===== config.mk =====
export PLATFORM = asap7
export DESIGN_NAME = instr_issue_unit
export DESIGN_NICKNAME = d
export VERILOG_FILES = /design/src/rtl/instr_issue_pkg.sv /design/src/rtl/instr_fifo.sv /design/src/rtl/instr_issue_unit.sv
export SDC_FILE = /design/constraint.sdc
export NUM_CORES = 1
export LEC_CHECK = 0
export BUFFER_PORTS_ARGS = -buffer_cell BUFx2_ASAP7_75t_R
export CORE_AREA = 1 1 18.8 13.7
export CORNER = WC
export CTS_CLUSTER_DIAMETER = 25
export CTS_CLUSTER_SIZE = 16
export DETAILED_ROUTE_END_ITERATION = 7
export DIE_AREA = 0 0 19.8 14.7
export PLACE_DENSITY = 0.67
export SYNTH_ARGS = -nofsm -noshare
export SYNTH_HDL_FRONTEND = slang
export SYNTH_SLANG_ARGS = --single-unit
export TNS_END_PERCENT = 5

===== constraint.sdc =====
# times in ps, capacitances in fF
create_clock -name clk -period 1430 [get_ports clk]
set_input_delay 143 -clock clk [delete_from_list [all_inputs] [get_ports clk]]
set_output_delay 143 -clock clk [all_outputs]
set_load 1 [all_outputs]

===== src/rtl/instr_issue_pkg.sv =====
// Shared definitions for the instruction issue unit: opcodes, field layout of the
// 16-bit instruction word, and helpers to encode words and inspect their registers.
package instr_issue_pkg;

    localparam logic [2:0] OP_ADD  = 3'b000;
    localparam logic [2:0] OP_SUB  = 3'b001;
    localparam logic [2:0] OP_ADDI = 3'b010;
    localparam logic [2:0] OP_ANDI = 3'b011;
    localparam logic [2:0] OP_ORI  = 3'b100;

    localparam int OP_MSB  = 15;
    localparam int OP_LSB  = 13;
    localparam int RS_MSB  = 12;
    localparam int RS_LSB  = 10;
    localparam int RT_MSB  = 9;
    localparam int RT_LSB  = 7;
    localparam int RD_MSB  = 6;
    localparam int RD_LSB  = 4;
    localparam int IMM_MSB = 5;
    localparam int IMM_LSB = 0;

    // ori R0,R0,0 leaves every register untouched, so it is a safe filler.
    localparam logic [15:0] NOP_WORD_DEFAULT = 16'h8000;

    typedef struct packed {
        logic [2:0] op;
        logic [2:0] rs;
        logic [2:0] rt;
        logic [2:0] rd;
        logic [5:0] imm;
    } instrFields_t;

    function automatic logic is_legal(input logic [2:0] op);
        logic legal;
        case (op)
            OP_ADD, OP_SUB, OP_ADDI, OP_ANDI, OP_ORI: legal = 1'b1;
            default:                                  legal = 1'b0;
        endcase
        return legal;
    endfunction

    function automatic logic is_rtype(input logic [2:0] op);
        return (op == OP_ADD) || (op == OP_SUB);
    endfunction

    // R-type carries rd in [6:4] with a zero low nibble; I-type keeps bit 6 clear.
    function automatic logic [15:0] encode(input instrFields_t f);
        logic [15:0] w;
        w = '0;
        w[OP_MSB:OP_LSB] = f.op;
        w[RS_MSB:RS_LSB] = f.rs;
        w[RT_MSB:RT_LSB] = f.rt;
        if (is_rtype(f.op)) begin
            w[RD_MSB:RD_LSB] = f.rd;
        end else begin
            w[IMM_MSB:IMM_LSB] = f.imm;
        end
        return w;
    endfunction

    function automatic logic [2:0] dst_of(input logic [15:0] w);
        return is_rtype(w[OP_MSB:OP_LSB]) ? w[RD_MSB:RD_LSB] : w[RT_MSB:RT_LSB];
    endfunction

    function automatic logic reads_reg(input logic [15:0] w, input logic [2:0] r);
        return (w[RS_MSB:RS_LSB] == r) ||
               (is_rtype(w[OP_MSB:OP_LSB]) && (w[RT_MSB:RT_LSB] == r));
    endfunction

endpackage


===== src/rtl/instr_fifo.sv =====
// Circular word buffer with occupancy count; flush outranks push/pop, and a push
// while full or a pop while empty is ignored.
module instr_fifo #(
    parameter int DEPTH = 8,
    parameter int WIDTH = 16
) (
    input  logic                     clk,
    input  logic                     reset,
    input  logic                     flush,
    input  logic                     push,
    input  logic                     pop,
    input  logic [WIDTH-1:0]         wrData,
    output logic [WIDTH-1:0]         rdData,
    output logic [$clog2(DEPTH):0]   count,
    output logic                     full,
    output logic                     empty
);

    localparam int PW = $clog2(DEPTH);
    localparam int CW = PW + 1;
    localparam logic [CW-1:0] FULL_COUNT = CW'(DEPTH);

    logic [WIDTH-1:0] mem [DEPTH];
    logic [PW-1:0]    wrPtr;
    logic [PW-1:0]    rdPtr;
    logic             doPush;
    logic             doPop;

    assign full   = (count == FULL_COUNT);
    assign empty  = (count == '0);
    assign rdData = mem[rdPtr];
    assign doPush = push & ~full & ~flush;
    assign doPop  = pop & ~empty & ~flush;

    always_ff @(posedge clk) begin
        if (doPush) begin
            mem[wrPtr] <= wrData;
        end
    end

    // Pointers wrap naturally because DEPTH is a power of two.
    always_ff @(posedge clk or negedge reset) begin
        if (!reset) begin
            wrPtr <= '0;
            rdPtr <= '0;
            count <= '0;
        end else if (flush) begin
            wrPtr <= '0;
            rdPtr <= '0;
            count <= '0;
        end else begin
            if (doPush) begin
                wrPtr <= wrPtr + 1'b1;
            end
            if (doPop) begin
                rdPtr <= rdPtr + 1'b1;
            end
            case ({doPush, doPop})
                2'b10:   count <= count + 1'b1;
                2'b01:   count <= count - 1'b1;
                default: count <= count;
            endcase
        end
    end

endmodule


===== src/rtl/instr_issue_unit.sv =====
// Encodes host instruction fields, queues them, and issues one word per issue cycle.
// Optional read-after-write bubble insertion: define INSTR_ISSUE_HAZARD_BUBBLE_EN.
module instr_issue_unit
    import instr_issue_pkg::*;
#(
    parameter int          DEPTH    = 8,
    parameter logic [15:0] NOP_WORD = NOP_WORD_DEFAULT
) (
    input  logic                   clk,
    input  logic                   reset,
    input  logic                   in_valid,
    output logic                   in_ready,
    input  logic [2:0]             in_op,
    input  logic [2:0]             in_rs,
    input  logic [2:0]             in_rt,
    input  logic [2:0]             in_rd,
    input  logic [5:0]             in_imm,
    input  logic                   issue_en,
    input  logic                   flush,
    output logic [15:0]            instr_out,
    output logic                   instr_valid,
    output logic                   illegal_op,
    output logic [$clog2(DEPTH):0] fifo_count
);

    instrFields_t fields;
    logic [15:0]  encWord;
    logic [15:0]  headWord;
    logic         opLegal;
    logic         accept;
    logic         fifoPush;
    logic         fifoPop;
    logic         fifoFull;
    logic         fifoEmpty;
    logic         hazardStall;
    logic         issueReal;

    assign fields.op  = in_op;
    assign fields.rs  = in_rs;
    assign fields.rt  = in_rt;
    assign fields.rd  = in_rd;
    assign fields.imm = in_imm;

    assign encWord   = encode(fields);
    assign opLegal   = is_legal(in_op);
    assign in_ready  = ~fifoFull;
    assign accept    = in_valid & in_ready;
    assign fifoPush  = accept & opLegal & ~flush;
    assign issueReal = issue_en & ~fifoEmpty & ~hazardStall;
    assign fifoPop   = issueReal & ~flush;

    instr_fifo #(
        .DEPTH (DEPTH),
        .WIDTH (16)
    ) uFifo (
        .clk    (clk),
        .reset  (reset),
        .flush  (flush),
        .push   (fifoPush),
        .pop    (fifoPop),
        .wrData (encWord),
        .rdData (headWord),
        .count  (fifo_count),
        .full   (fifoFull),
        .empty  (fifoEmpty)
    );

`ifdef INSTR_ISSUE_HAZARD_BUBBLE_EN
    logic [2:0] lastDst;
    logic       lastDstVld;

    assign hazardStall = lastDstVld & reads_reg(headWord, lastDst);

    // Remember where the last real word writes; any NOP issue breaks the dependency.
    always_ff @(posedge clk or negedge reset) begin
        if (!reset) begin
            lastDst    <= '0;
            lastDstVld <= 1'b0;
        end else if (flush) begin
            lastDstVld <= 1'b0;
        end else if (issue_en) begin
            if (issueReal) begin
                lastDst    <= dst_of(headWord);
                lastDstVld <= 1'b1;
            end else begin
                lastDstVld <= 1'b0;
            end
        end
    end
`else
    assign hazardStall = 1'b0;
`endif

    // Output register: head word when available, otherwise the NOP filler.
    always_ff @(posedge clk or negedge reset) begin
        if (!reset) begin
            instr_out   <= NOP_WORD;
            instr_valid <= 1'b0;
            illegal_op  <= 1'b0;
        end else if (flush) begin
            instr_out   <= NOP_WORD;
            instr_valid <= 1'b0;
            illegal_op  <= 1'b0;
        end else begin
            illegal_op <= accept & ~opLegal;
            if (issue_en) begin
                if (issueReal) begin
                    instr_out   <= headWord;
                    instr_valid <= 1'b1;
                end else begin
                    instr_out   <= NOP_WORD;
                    instr_valid <= 1'b0;
                end
            end
        end
    end

endmodule


==> results of run 1 <==
## critical path, cell delays in order, from the launching register on
cell and delay (ps):
DFFASRHQNx1 152, BUFx5 123, BUFx2 153, NAND2x1 27, OA211x2 65, OR3x1 46
AO32x1 48
## power groups by stage
stage,combinational (W),clock (W),sequential (W)
after floorplan,0.0000463,0,0.000125
after global placement,0.0000496,0,0.000127
after detailed placement,0.0000502,0,0.000127
after CTS,0.0000505,0.0000906,0.000124
after global routing,0.0000533,0.0000939,0.000125
final,0.0000506,0.0000898,0.000124
## through the flow
| stage | utilization, % | instances | hold WS, ps | power (W) |
|---|---|---|---|---|
| after floorplan | - | 867 | 80.4 | 0.000172 |
| after global placement | 49.8 | 936 | 84.8 | 0.000176 |
| after detailed placement | 49.8 | 936 | 84.5 | 0.000177 |
| after CTS | 52.2 | 968 | 17.0 | 0.000265 |
| after global routing | 52.2 | 968 | 12.1 | 0.000272 |
| final | 52.2 | 968 | 20.2 | 0.000264 |
## flip-flops by register name, summed over array words and instances, names as in the netlist
register and flops:
illegal_op 1, instr_out 16, instr_valid 1, uFifo.count 4
uFifo.mem 128, uFifo.rdPtr 3, uFifo.wrPtr 3
## routing by layer
layer,vias to the layer above,global-route usage [%]
M1,2784,-
M2,3981,22.1
M3,388,17.3
M4,47,3.28
M5,0,1.77
M6,0,0
M7,-,0
## Yosys cell counts
| cell type | count |
|---|---|
| AO21x1 | 21 |
| AND3x2 | 1 |
| AND3x1 | 4 |
| INVx2 | 1 |
| AND2x2 | 6 |
| NOR2x1 | 18 |
| OR2x2 | 2 |
| OR5x1 | 7 |
| BUFx12f | 4 |
| BUFx3 | 13 |
| OA21x2 | 123 |
| INVx1 | 96 |
| XNOR2x2 | 2 |
| AO211x2 | 1 |
| FAx1 | 1 |
| DFFASRHQNx1 | 28 |
| BUFx2 | 59 |
| TIEHIx1 | 1 |
| OR3x1 | 36 |
| BUFx6f | 4 |
| NAND3x1 | 1 |
| OR4x1 | 4 |
| AO221x1 | 1 |
| DFFHQNx1 | 128 |
| NAND2x1 | 185 |
| AOI22x1 | 1 |
| BUFx4f | 2 |
| OAI21x1 | 3 |
| OA211x2 | 69 |
| AND5x1 | 1 |
| AO32x1 | 17 |
## cells by family (layout without fill, tap and decap cells)
| group | count (synthesis) | after routing | synth area share (%) |
|---|---|---|---|
| compound gates | 236 | 236 | 23.2 |
| xor+xnor | 2 | 2 | 0.294 |
| fa+ha+maj | 1 | 1 | 0.187 |
| buf+inv | 179 | 188 | 10.6 |
| flops | 156 | 156 | 44.0 |
| other cells | 1 | 28 | 0.0402 |
| simple gates | 265 | 265 | 21.6 |
## path summary, 6_finish.rpt
check / startpoint / end / slack (ps)
max: uFifo.rdPtr[0]$_DFFE_PN0P_ / instr_out[9]$_DFFE_PN0P_ / 783
min: reset / uFifo.count[3]$_DFFE_PN0P_ / 20
max reg2reg: uFifo.rdPtr[0]$_DFFE_PN0P_ / instr_out[9]$_DFFE_PN0P_ / 783
min reg2reg: instr_out[15]$_DFFE_PN1P_ / instr_out[15]$_DFFE_PN1P_ / 84
max in group asynchronous: reset / instr_out[15]$_DFFE_PN1P_ / 1229
min in group clk: in_rt[0] / uFifo.mem[0][7]$_DFFE_PP_ / 68
## area by class of cell
cell class                 instances  share of cell area (%)
multi-input combinational        504                    42.9
sequential                       156                    41.7
timing repair buffer              59                    3.78
inverter                          97                    3.70
clock buffer                      21                    3.53
tap                               92                    2.33
tie                               28                    1.06
clock inverter                    11                    1.04
## cell usage in the layout, fill, tap and decap left out, types with 2 or more instances in the layout
master / Yosys / layout
INVx3: 0 / 6
TIEHIx1: 1 / 28
NAND2x1: 185 / 185
OA211x2: 69 / 69
NOR2x1: 18 / 18
AND3x1: 4 / 4
OA21x2: 123 / 123
BUFx2: 59 / 58
AND2x2: 6 / 6
DFFASRHQNx1: 28 / 28
AO32x1: 17 / 17
OR5x1: 7 / 7
XNOR2x2: 2 / 2
OR2x2: 2 / 2
INVx1: 96 / 96
INVx6: 0 / 2
OAI21x1: 3 / 3
OR3x1: 36 / 36
OR4x1: 4 / 4
INVx5: 0 / 2
AO21x1: 21 / 21
BUFx10: 0 / 18
DFFHQNx1: 128 / 128
==> impl_metrics.env, run 1 <==
export IMPL_outcome="finished clean"
export IMPL_die_area_um2=291
export IMPL_fin_crit_sh_pct=45.2
export IMPL_fin_skew_ps=7.93
export IMPL_dr_pass1_iters=4
export IMPL_grt_pass1_wl_um=3310
export IMPL_start_kind="register"
export IMPL_power_share_clock_pct=34.0
export IMPL_nets=887
export IMPL_min_path_type="in -> async"
export IMPL_cts_root_buf="BUFx4"
export IMPL_die_height_um=14.7
export IMPL_grt_max_degree=81
export IMPL_cts_tree="done"
export IMPL_synth_cell_types=31
export IMPL_place_hpwl_um=1320
export IMPL_clkLatencyLatePin_ps=124
export IMPL_n_antenna_cell=0
export IMPL_drt_vias_per_instance=7.44
export IMPL_die_w_um=19.8
export IMPL_synth_seq_cells=156
export IMPL_p_int_w=0.000192
export IMPL_synth_area_leaders="DFFHQNx1 34%, NAND2x1 15%, OA21x2 12%"
export IMPL_routed_via_count=7200
export IMPL_core_area_um2=221
export IMPL_combPwrFrac_pct=19.1
export IMPL_drive_above_1_share_pct=33.8
export IMPL_rows=46
export IMPL_cap_violations=0
export IMPL_cts_resized=0
export IMPL_cts_hold_buf=0
export IMPL_worst_slew_pin_slew_ps=292
export IMPL_wl_m4_um=222
export IMPL_critPathKind="reg -> reg"
export IMPL_synth_area_leader_cell="DFFHQNx1"
export IMPL_h_tree_depth=4
export IMPL_ios=46
export IMPL_endpoint_kind="register"
export IMPL_wl_per_cell_um=2.19
export IMPL_cts_sinks=156
export IMPL_final_antenna_net_count=0
export IMPL_syn_avg_cell_area_um2=0.130
export IMPL_timing_final_crit_period_ps=647
export IMPL_powerDensity_nw_per_um2=2300
export IMPL_report_final_setup_viol=0
export IMPL_setup_tns_final_ps=0
export IMPL_worst_path_max_fanout=80
export IMPL_cp_arrival_ps=760
export IMPL_max_slew_margin_pct=8.68
export IMPL_initial_core_util_pct=49.4
export IMPL_synth_area_um2=109
export IMPL_p_seq_share_pct=46.9
export IMPL_layout_setup_ws_ps=783
export IMPL_synth_top_area_share_pct=34.3
export IMPL_crit_required_ps=1543
export IMPL_final_hold_violation_count=0
export IMPL_dp_slack_ps=779
export IMPL_design_area_um2=115
export IMPL_swShare_pct=26.8
export IMPL_track_usage_pct=9.10
export IMPL_clk_pin_slew_ps=24
export IMPL_dpl_instance_area_um2=110
export IMPL_slew_violations=0
export IMPL_ir_worst_vdd_mv=0.977
export IMPL_topRoutingLayerUsed="M5"
export IMPL_synthCells=840
export IMPL_multi_input_area_um2=49.4
export IMPL_drc_errors=0
export IMPL_rsz0062_at_grt="no"
export IMPL_cts_path_max_buffers=2
export IMPL_n_fill_cell=1141
export IMPL_ys_warnings_count=1
export IMPL_io_buffers=45
export IMPL_p_switching_w=0.0000707
export IMPL_wirelength_um=2120
export IMPL_m2_length_um=879
export IMPL_drtIter0Drc=255
export IMPL_postCtsSetupBuffers=0
export IMPL_gp_congestion=0.562
export IMPL_grt_overflow=0
export IMPL_area_sequential_um2=47.9
export IMPL_leakage_nw=1360
export IMPL_numCtsBuffers=17
export IMPL_fmax_ghz=1.55
export IMPL_grt_pass1_vias=6518
export IMPL_wl_m3_um=987
export IMPL_area_delta_synth_final_pct=5.66
export IMPL_ff2ff_path_depth=6
export IMPL_yosysSeqAreaShare_pct=44.0
Power figures use the tool's default switching activity.
==> run 2, diff against run 1 <==
--- a/config.mk
+++ b/config.mk
@@ -5,6 +5,7 @@
 export SDC_FILE = /design/constraint.sdc
 export NUM_CORES = 1
 export LEC_CHECK = 0
+export ABC_AREA = 1
 export BUFFER_PORTS_ARGS = -buffer_cell BUFx2_ASAP7_75t_R
 export CORE_AREA = 1 1 18.8 13.7
 export CORNER = WC
@@ -12,7 +13,7 @@
 export CTS_CLUSTER_SIZE = 16
 export DETAILED_ROUTE_END_ITERATION = 7
 export DIE_AREA = 0 0 19.8 14.7
-export PLACE_DENSITY = 0.67
+export PLACE_DENSITY = 0.7
 export SYNTH_ARGS = -nofsm -noshare
 export SYNTH_HDL_FRONTEND = slang
 export SYNTH_SLANG_ARGS = --single-unit
==> constraint.sdc (replaced) <==
# times in ps, capacitances in fF
create_clock -name clk -period 550 [get_ports clk]
set_input_delay 55 -clock clk [delete_from_list [all_inputs] [get_ports clk]]
set_output_delay 55 -clock clk [all_outputs]
set_load 1 [all_outputs]
==> run 2 against run 1 <==
  * Synthesized area up 0.62%
  * Sequential share of layout area decreased by 1.9 points
  * Highest routed layer is now M6
  * Clock power increased to 3.1 times the previous value
  * Fmax grew 28%
  * Largest power group unchanged
  * Final cell count fell by 0.31%
  * Sequential power increased to 3.1 times the previous value
  * Critical path type unchanged
==> impl_metrics.env, run 2 <==
export IMPL_yosysSeqAreaShare_pct=43.7
export IMPL_clk_pin_slew_ps=25
export IMPL_cp_arrival_ps=604
export IMPL_n_fill_cell=1056
export IMPL_area_delta_synth_final_pct=10.0
export IMPL_die_area_um2=291
export IMPL_die_w_um=19.8
export IMPL_worst_path_max_fanout=28
export IMPL_rows=46
export IMPL_ys_warnings_count=1
export IMPL_slowest_delay_ps=130
export IMPL_hold_end="uFifo.mem[0][3]$_DFFE_PP_"
export IMPL_cts_tree="done"
export IMPL_synth_area_um2=110
export IMPL_synth_area_leader_cell="DFFHQNx1"
export IMPL_drive_above_1_share_pct=16.6
export IMPL_ir_worst_vdd_mv=2.61
export IMPL_timing_rr_end="uFifo.mem[0][10]$_DFFE_PP_"
export IMPL_top_regs="uFifo.mem x128, instr_out x16, uFifo.count x4"
export IMPL_grt_pass1_wl_um=3390
export IMPL_setup_tns_final_ps=0
export IMPL_r2r_start="uFifo.count[2]$_DFFE_PN0P_"
export IMPL_slew_violations=0
export IMPL_cts_path_max_buffers=2
export IMPL_yosysMostFrequentCell="NAND2x1"
export IMPL_gp_congestion=0.553
export IMPL_drtIter0Drc=131
export IMPL_routed_via_count=7121
export IMPL_final_cell_mix="155 x NAND2x1, 152 x OAI21x1, 139 x AO21x1, 128 x DFFHQNx1, 79 x BUFx2"
export IMPL_layout_commonest_cell="NAND2x1"
export IMPL_powerDensity_nw_per_um2=7920
export IMPL_fmax_ghz=1.98
export IMPL_crit_required_ps=649
export IMPL_async_flop_share_pct=17.9
export IMPL_final_hold_violation_count=0
export IMPL_initial_core_util_pct=49.7
export IMPL_numCtsBuffers=17
export IMPL_path_buf_inv=2
export IMPL_grt_overflow=0
export IMPL_synth_seq_cells=156
export IMPL_wl_per_cell_um=2.25
export IMPL_synthAdderAreaFrac_pct=0.186
export IMPL_drc_errors=0
export IMPL_wirelength_um=2170
export IMPL_syn_avg_cell_area_um2=0.138
export IMPL_fin_crit_sh_pct=91.7
export IMPL_multi_input_area_um2=52.7
export IMPL_max_slew_margin_pct=32.4
export IMPL_worst_slew_pin_slew_ps=216
export IMPL_fin_cells=965
export IMPL_ff2ff_path_depth=9
export IMPL_slowest_stage="DFFASRHQNx1"
export IMPL_critPathKind="reg -> reg"
export IMPL_timing_final_crit_period_ps=504
export IMPL_final_antenna_net_count=0
export IMPL_track_usage_pct=9.37
export IMPL_final_util_pct=54.7
export IMPL_synth_commonest_cells="155 x NAND2x1, 152 x OAI21x1, 139 x AO21x1"
export IMPL_place_hpwl_um=1490
export IMPL_synth_top_area_share_pct=34.1
export IMPL_cts_root_buf="BUFx4"
export IMPL_n_antenna_cell=0
export IMPL_synth_xor_area_share_pct=0.293
export IMPL_nets=884
export IMPL_cap_violations=0
export IMPL_leakage_nw=1420
export IMPL_drt_vias_per_instance=7.38
export IMPL_endpoint_kind="register"
export IMPL_grt_max_degree=67
export IMPL_path_cells="INVx4, NOR2x2, AOI21x1, NAND2x2, NOR2x1, AND3x1, BUFx6f, NAND2x1, OAI21x1"
export IMPL_rrSetupSlack_ps=46
export IMPL_synth_area_leaders="DFFHQNx1 34%, OAI21x1 16%, NAND2x1 12%"
export IMPL_largest_reg_flops=128
export IMPL_fin_skew_ps=8.11
export IMPL_die_height_um=14.7
export IMPL_h_tree_depth=4
export IMPL_grt_pass1_vias=6509
export IMPL_min_path_type="in -> reg"
export IMPL_holdPathStages=4
export IMPL_dr_pass1_iters=4
export IMPL_area_sequential_um2=47.9
export IMPL_regMostFlops="uFifo.mem"
export IMPL_core_area_um2=221
export IMPL_cts_sinks=156
export IMPL_hold_start="in_imm[3]"
export IMPL_synth_simple_gate_area_share_pct=17.7
export IMPL_synth_cell_types=29
export IMPL_ios=46
export IMPL_synth_comb_area_leader="compound AO/OA/AOI/OAI gates"
export IMPL_cp_top_family="simple AND/OR/NAND/NOR gates"
export IMPL_synth_compound_area_share_pct=29.9
export IMPL_outcome="finished clean"
export IMPL_io_buffers=45
export IMPL_start_kind="register"
export IMPL_dp_cells=912
export IMPL_rsz0062_at_grt="no"
export IMPL_startpoint="uFifo.count[2]$_DFFE_PN0P_"
export IMPL_cts_resized=0
export IMPL_report_final_setup_viol=0
export IMPL_synthCells=792
export IMPL_synth_main_ff_cell="DFFHQNx1"
export IMPL_clkLatencyLatePin_ps=126
-- run 2: what timing repair did --
item,in CTS,in global routing
setup buffers,0,0
hold buffers,19,2
endpoints found under the hold margin,88,3
endpoints found under the setup margin,0,0
-- run 2: worst max path at each step --
stage	to	slack (ps)	depth (start not counted)
final	uFifo.mem[0][10]$_DFFE_PP_	46	9
after global routing	uFifo.mem[2][14]$_DFFE_PP_	31	9
after CTS	uFifo.mem[4][6]$_DFFE_PP_	53	9
after detailed placement	uFifo.mem[4][6]$_DFFE_PP_	61	9
after global placement	uFifo.count[2]$_DFFE_PN0P_	72	9
after floorplan	uFifo.count[2]$_DFFE_PN0P_	60	9
-- run 2: routing by layer --
layer | global-route usage, % | wire length (um) | vias to the layer above
M1 | - | - | 2750
M2 | 22.8 | 898 | 3978
M5 | 1.53 | 30 | 2
M4 | 3.23 | 208 | 44
M3 | 18.1 | 1030 | 347
M7 | 0 | 0 | -
M6 | 0 | 3 | 0
-- run 2: area by class of cell --
cell class                 count  area share (%)
multi-input combinational    528            43.7
sequential                   156            39.8
timing repair buffer          91            6.11
clock buffer                  23            4.39
tap                           92            2.22
inverter                      38            1.50
clock inverter                 9            1.32
tie                           28            1.02
-- run 2: worst register-to-register path: stages (launching register included) --
cell	delay [ps]
DFFASRHQNx1	130
INVx4	34
NOR2x2	24
AOI21x1	38
NAND2x2	34
NOR2x1	40
AND3x1	57
BUFx6f	60
NAND2x1	44
OAI21x1	16
-- run 2: kinds of logic (layout without fill, tap and decap cells) --
family / Yosys count / in the layout
AO/OA/AOI/OAI: 312 / 312
AND/OR/NAND/NOR: 213 / 213
flip-flops: 156 / 156
buffers and inverters: 107 / 161
XOR/XNOR: 2 / 2
adder cells (fa/ha/maj): 1 / 1
other: 1 / 28
-- run 2: where the power goes --
group	internal [W]	leakage (nW)	switching (W)
Sequential	0.000345	473	0.0000436
Combinational	0.000135	816	0.000150
Clock	0.000170	128	0.000111
-- run 2: metrics by stage --
stage	instance area [um^2]	hold slack [ps]	setup WS (ps)	power [W]
2_1_floorplan	111	12.2	60.1	0.000633
3_3_place_gp	112	74.7	71.8	0.000676
3_5_place_dp	112	75.5	61.0	0.000681
4_1_cts	120	1.67	52.6	0.000957
5_1_grt	121	3.10	31.3	0.000985
6_report	121	5.66	45.5	0.000955
==> run 3, diff against run 2 <==
--- a/config.mk
+++ b/config.mk
@@ -7,13 +7,14 @@
 export LEC_CHECK = 0
 export ABC_AREA = 1
 export BUFFER_PORTS_ARGS = -buffer_cell BUFx2_ASAP7_75t_R
+export CAP_MARGIN = 30
 export CORE_AREA = 1 1 18.8 13.7
 export CORNER = WC
 export CTS_CLUSTER_DIAMETER = 25
 export CTS_CLUSTER_SIZE = 16
 export DETAILED_ROUTE_END_ITERATION = 7
 export DIE_AREA = 0 0 19.8 14.7
-export PLACE_DENSITY = 0.7
+export PLACE_DENSITY = 0.72
 export SYNTH_ARGS = -nofsm -noshare
 export SYNTH_HDL_FRONTEND = slang
 export SYNTH_SLANG_ARGS = --single-unit
==> constraint.sdc (replaced) <==
# times in ps, capacitances in fF
create_clock -name clk -period 589 [get_ports clk]
set_input_delay 58.9 -clock clk [delete_from_list [all_inputs] [get_ports clk]]
set_output_delay 58.9 -clock clk [all_outputs]
set_load 1 [all_outputs]
==> run 3 against run 2 <==
  * Combinational power decreased by 9.1%
  * Flip-flop and latch count unchanged
  * Final cell count decreased by 1.0%
  * Routed wire length decreased by 3.6%
  * First-iteration DRC count decreased by 14%
  * Worst hold slack improved by 1.7 ps
  * Sequential share of layout area increased by 0.56 points
  * Count of clock-buffer cells in the layout increased by 6
  * Critical path type unchanged
  * Critical endpoint is now uFifo.count[2]$_DFFE_PN0P_
==> impl_metrics.env, run 3 (same netlist as run 2, synthesis figures left out) <==
export IMPL_final_hold_violation_count=0
export IMPL_cts_tree="done"
export IMPL_finalPower_w=0.000887
export IMPL_path_depth=9
export IMPL_io_buffers=45
export IMPL_ir_worst_vdd_mv=2.56
export IMPL_crit_path_frequent_cell="NAND2x1"
export IMPL_cp_top_family="flip-flops"
export IMPL_multi_input_area_um2=52.7
export IMPL_setup_tns_final_ps=0
export IMPL_min_path_type="in -> reg"
export IMPL_drive_above_1_share_pct=15.6
export IMPL_grt_overflow=0
export IMPL_n_fill_cell=1121
export IMPL_die_height_um=14.7
export IMPL_cts_sinks=156
export IMPL_routed_via_count=7000
export IMPL_critPathKind="reg -> reg"
export IMPL_wl_per_cell_um=2.19
export IMPL_nets=874
export IMPL_wirelength_um=2090
export IMPL_gp_congestion=0.555
export IMPL_area_delta_synth_final_pct=8.51
export IMPL_initial_core_util_pct=49.7
export IMPL_n_antenna_cell=0
export IMPL_wl_m3_um=966
export IMPL_max_slew_margin_pct=20.0
export IMPL_p_int_w=0.000614
export IMPL_fin_crit_sh_pct=88.5
export IMPL_p_switching_w=0.000271
export IMPL_slew_violations=0
export IMPL_combPwrFrac_pct=29.3
export IMPL_wl_m4_um=215
export IMPL_numCtsBuffers=17
export IMPL_path_buf_inv=1
export IMPL_rrSetupSlack_ps=68
export IMPL_h_tree_depth=4
export IMPL_worst_path_max_fanout=5
export IMPL_cts_path_max_buffers=2
export IMPL_area_sequential_um2=47.9
export IMPL_cap_violations=0
export IMPL_ff2ff_path_depth=9
export IMPL_r2r_start="uFifo.count[3]$_DFFE_PN0P_"
export IMPL_rows=46
export IMPL_cp_arrival_ps=615
export IMPL_worst_slew_pin_slew_ps=256
export IMPL_cp_endpoint="uFifo.count[2]$_DFFE_PN0P_"
export IMPL_cts_hold_buf=14
export IMPL_grt_pass1_wl_um=3300
export IMPL_swShare_pct=30.6
export IMPL_rsz0062_at_grt="no"
export IMPL_p_seq_share_pct=40.7
export IMPL_regMostFlops="uFifo.mem"
export IMPL_drc_errors=0
export IMPL_track_usage_pct=9.22
export IMPL_core_area_um2=221
export IMPL_timing_rr_end="uFifo.count[2]$_DFFE_PN0P_"
export IMPL_largest_reg_flops=128
export IMPL_cts_resized=0
export IMPL_start_kind="register"
export IMPL_fmax_ghz=1.92
export IMPL_top_regs="uFifo.mem x128, instr_out x16, uFifo.count x4"
export IMPL_report_final_setup_viol=0
export IMPL_power_share_clock_pct=29.9
export IMPL_drt_vias_per_instance=7.33
export IMPL_ios=46
export IMPL_topRoutingLayerUsed="M5"
export IMPL_clk_pin_slew_ps=24
export IMPL_timing_final_crit_period_ps=521
export IMPL_place_hpwl_um=1370
export IMPL_final_antenna_net_count=0
export IMPL_powerDensity_nw_per_um2=7460
export IMPL_clkLatencyLatePin_ps=127
export IMPL_dr_pass1_iters=4
export IMPL_final_util_pct=53.9
export IMPL_leakage_nw=1390
export IMPL_grt_pass1_vias=6277
export IMPL_grt_max_degree=67
export IMPL_m2_length_um=863
export IMPL_cts_root_buf="BUFx4"
export IMPL_final_cell_mix="155 x NAND2x1, 152 x OAI21x1, 139 x AO21x1, 128 x DFFHQNx1, 74 x BUFx2"
export IMPL_startpoint="uFifo.count[3]$_DFFE_PN0P_"
export IMPL_slowest_delay_ps=124
export IMPL_die_w_um=19.8
export IMPL_drtIter0Drc=113
export IMPL_outcome="finished clean"
export IMPL_dp_slack_ps=73.4
export IMPL_slowest_stage="DFFASRHQNx1"
export IMPL_crit_required_ps=683
export IMPL_layout_setup_ws_ps=67.7
export IMPL_fin_skew_ps=8.35
export IMPL_die_area_um2=291
export IMPL_layout_commonest_cell="NAND2x1"
export IMPL_endpoint_kind="register"
export IMPL_path_cells="NAND2x1, OAI21x1, INVx1, NAND2x1, NOR2x1, FAx1, XOR2x2, XNOR2x2, AO21x1"
export IMPL_postCtsSetupBuffers=0
-- run 3: worst reg2reg max path, delay by kind of cell, from the launching register on --
family,cells,stage delay [ps]
buf+inv,1,35
simple gates,3,119
fa+ha+maj,1,43
compound gates,2,77
xor+xnor,2,94
flops,1,124
-- run 3: per-stage QoR --
step	std cells	instance area [um^2]	hold WS [ps]
detailed placement	908	111	75.5
finish	955	119	7.38
CTS	954	119	2.99
floorplan	819	111	16.1
global placement	908	111	74.8
global route	955	119	2.62
-- run 3: worst min path at each step --
| stage | to | cells after the start | start | slack, ps |
|---|---|---|---|---|
| 4_1_cts | instr_valid$_DFFE_PN0P_ | 3 | reset | 3 |
| 2_1_floorplan | instr_out[15]$_DFFE_PN1P_ | 0 | reset | 16 |
| 5_1_grt | uFifo.mem[7][3]$_DFFE_PP_ | 4 | in_imm[3] | 3 |
| 3_5_place_dp | uFifo.mem[6][8]$_DFFE_PP_ | 1 | uFifo.mem[6][8]$_DFFE_PP_ | 75 |
| 3_3_place_gp | uFifo.mem[6][8]$_DFFE_PP_ | 1 | uFifo.mem[6][8]$_DFFE_PP_ | 75 |
| 6_report | instr_valid$_DFFE_PN0P_ | 4 | issue_en | 7 |
-- run 3: routing by layer --
layer / up-vias / track usage (%)
M7: - / 0
M6: 0 / 0
M4: 53 / 3.16
M3: 343 / 17.3
M2: 3874 / 22.5
M1: 2730 / -
M5: 0 / 2.15
-- run 3: layout make-up --
class	count	share of cell area [%]
Inverter	38	1.52
Clock inverter	3	0.245
Tie cell	28	1.03
Tap cell	92	2.26
Sequential cell	156	40.3
Clock buffer	29	5.09
Multi-Input combinational cell	528	44.3
Timing Repair Buffer	81	5.25
-- run 3: power groups by stage --
stage                     Sequential [W]  Clock [W]  Combinational (W)
after detailed placement        0.000369          0           0.000260
after global placement          0.000369          0           0.000258
after floorplan                 0.000364          0           0.000228
after global routing            0.000365   0.000275           0.000276
final                           0.000361   0.000265           0.000260
after CTS                       0.000361   0.000267           0.000262
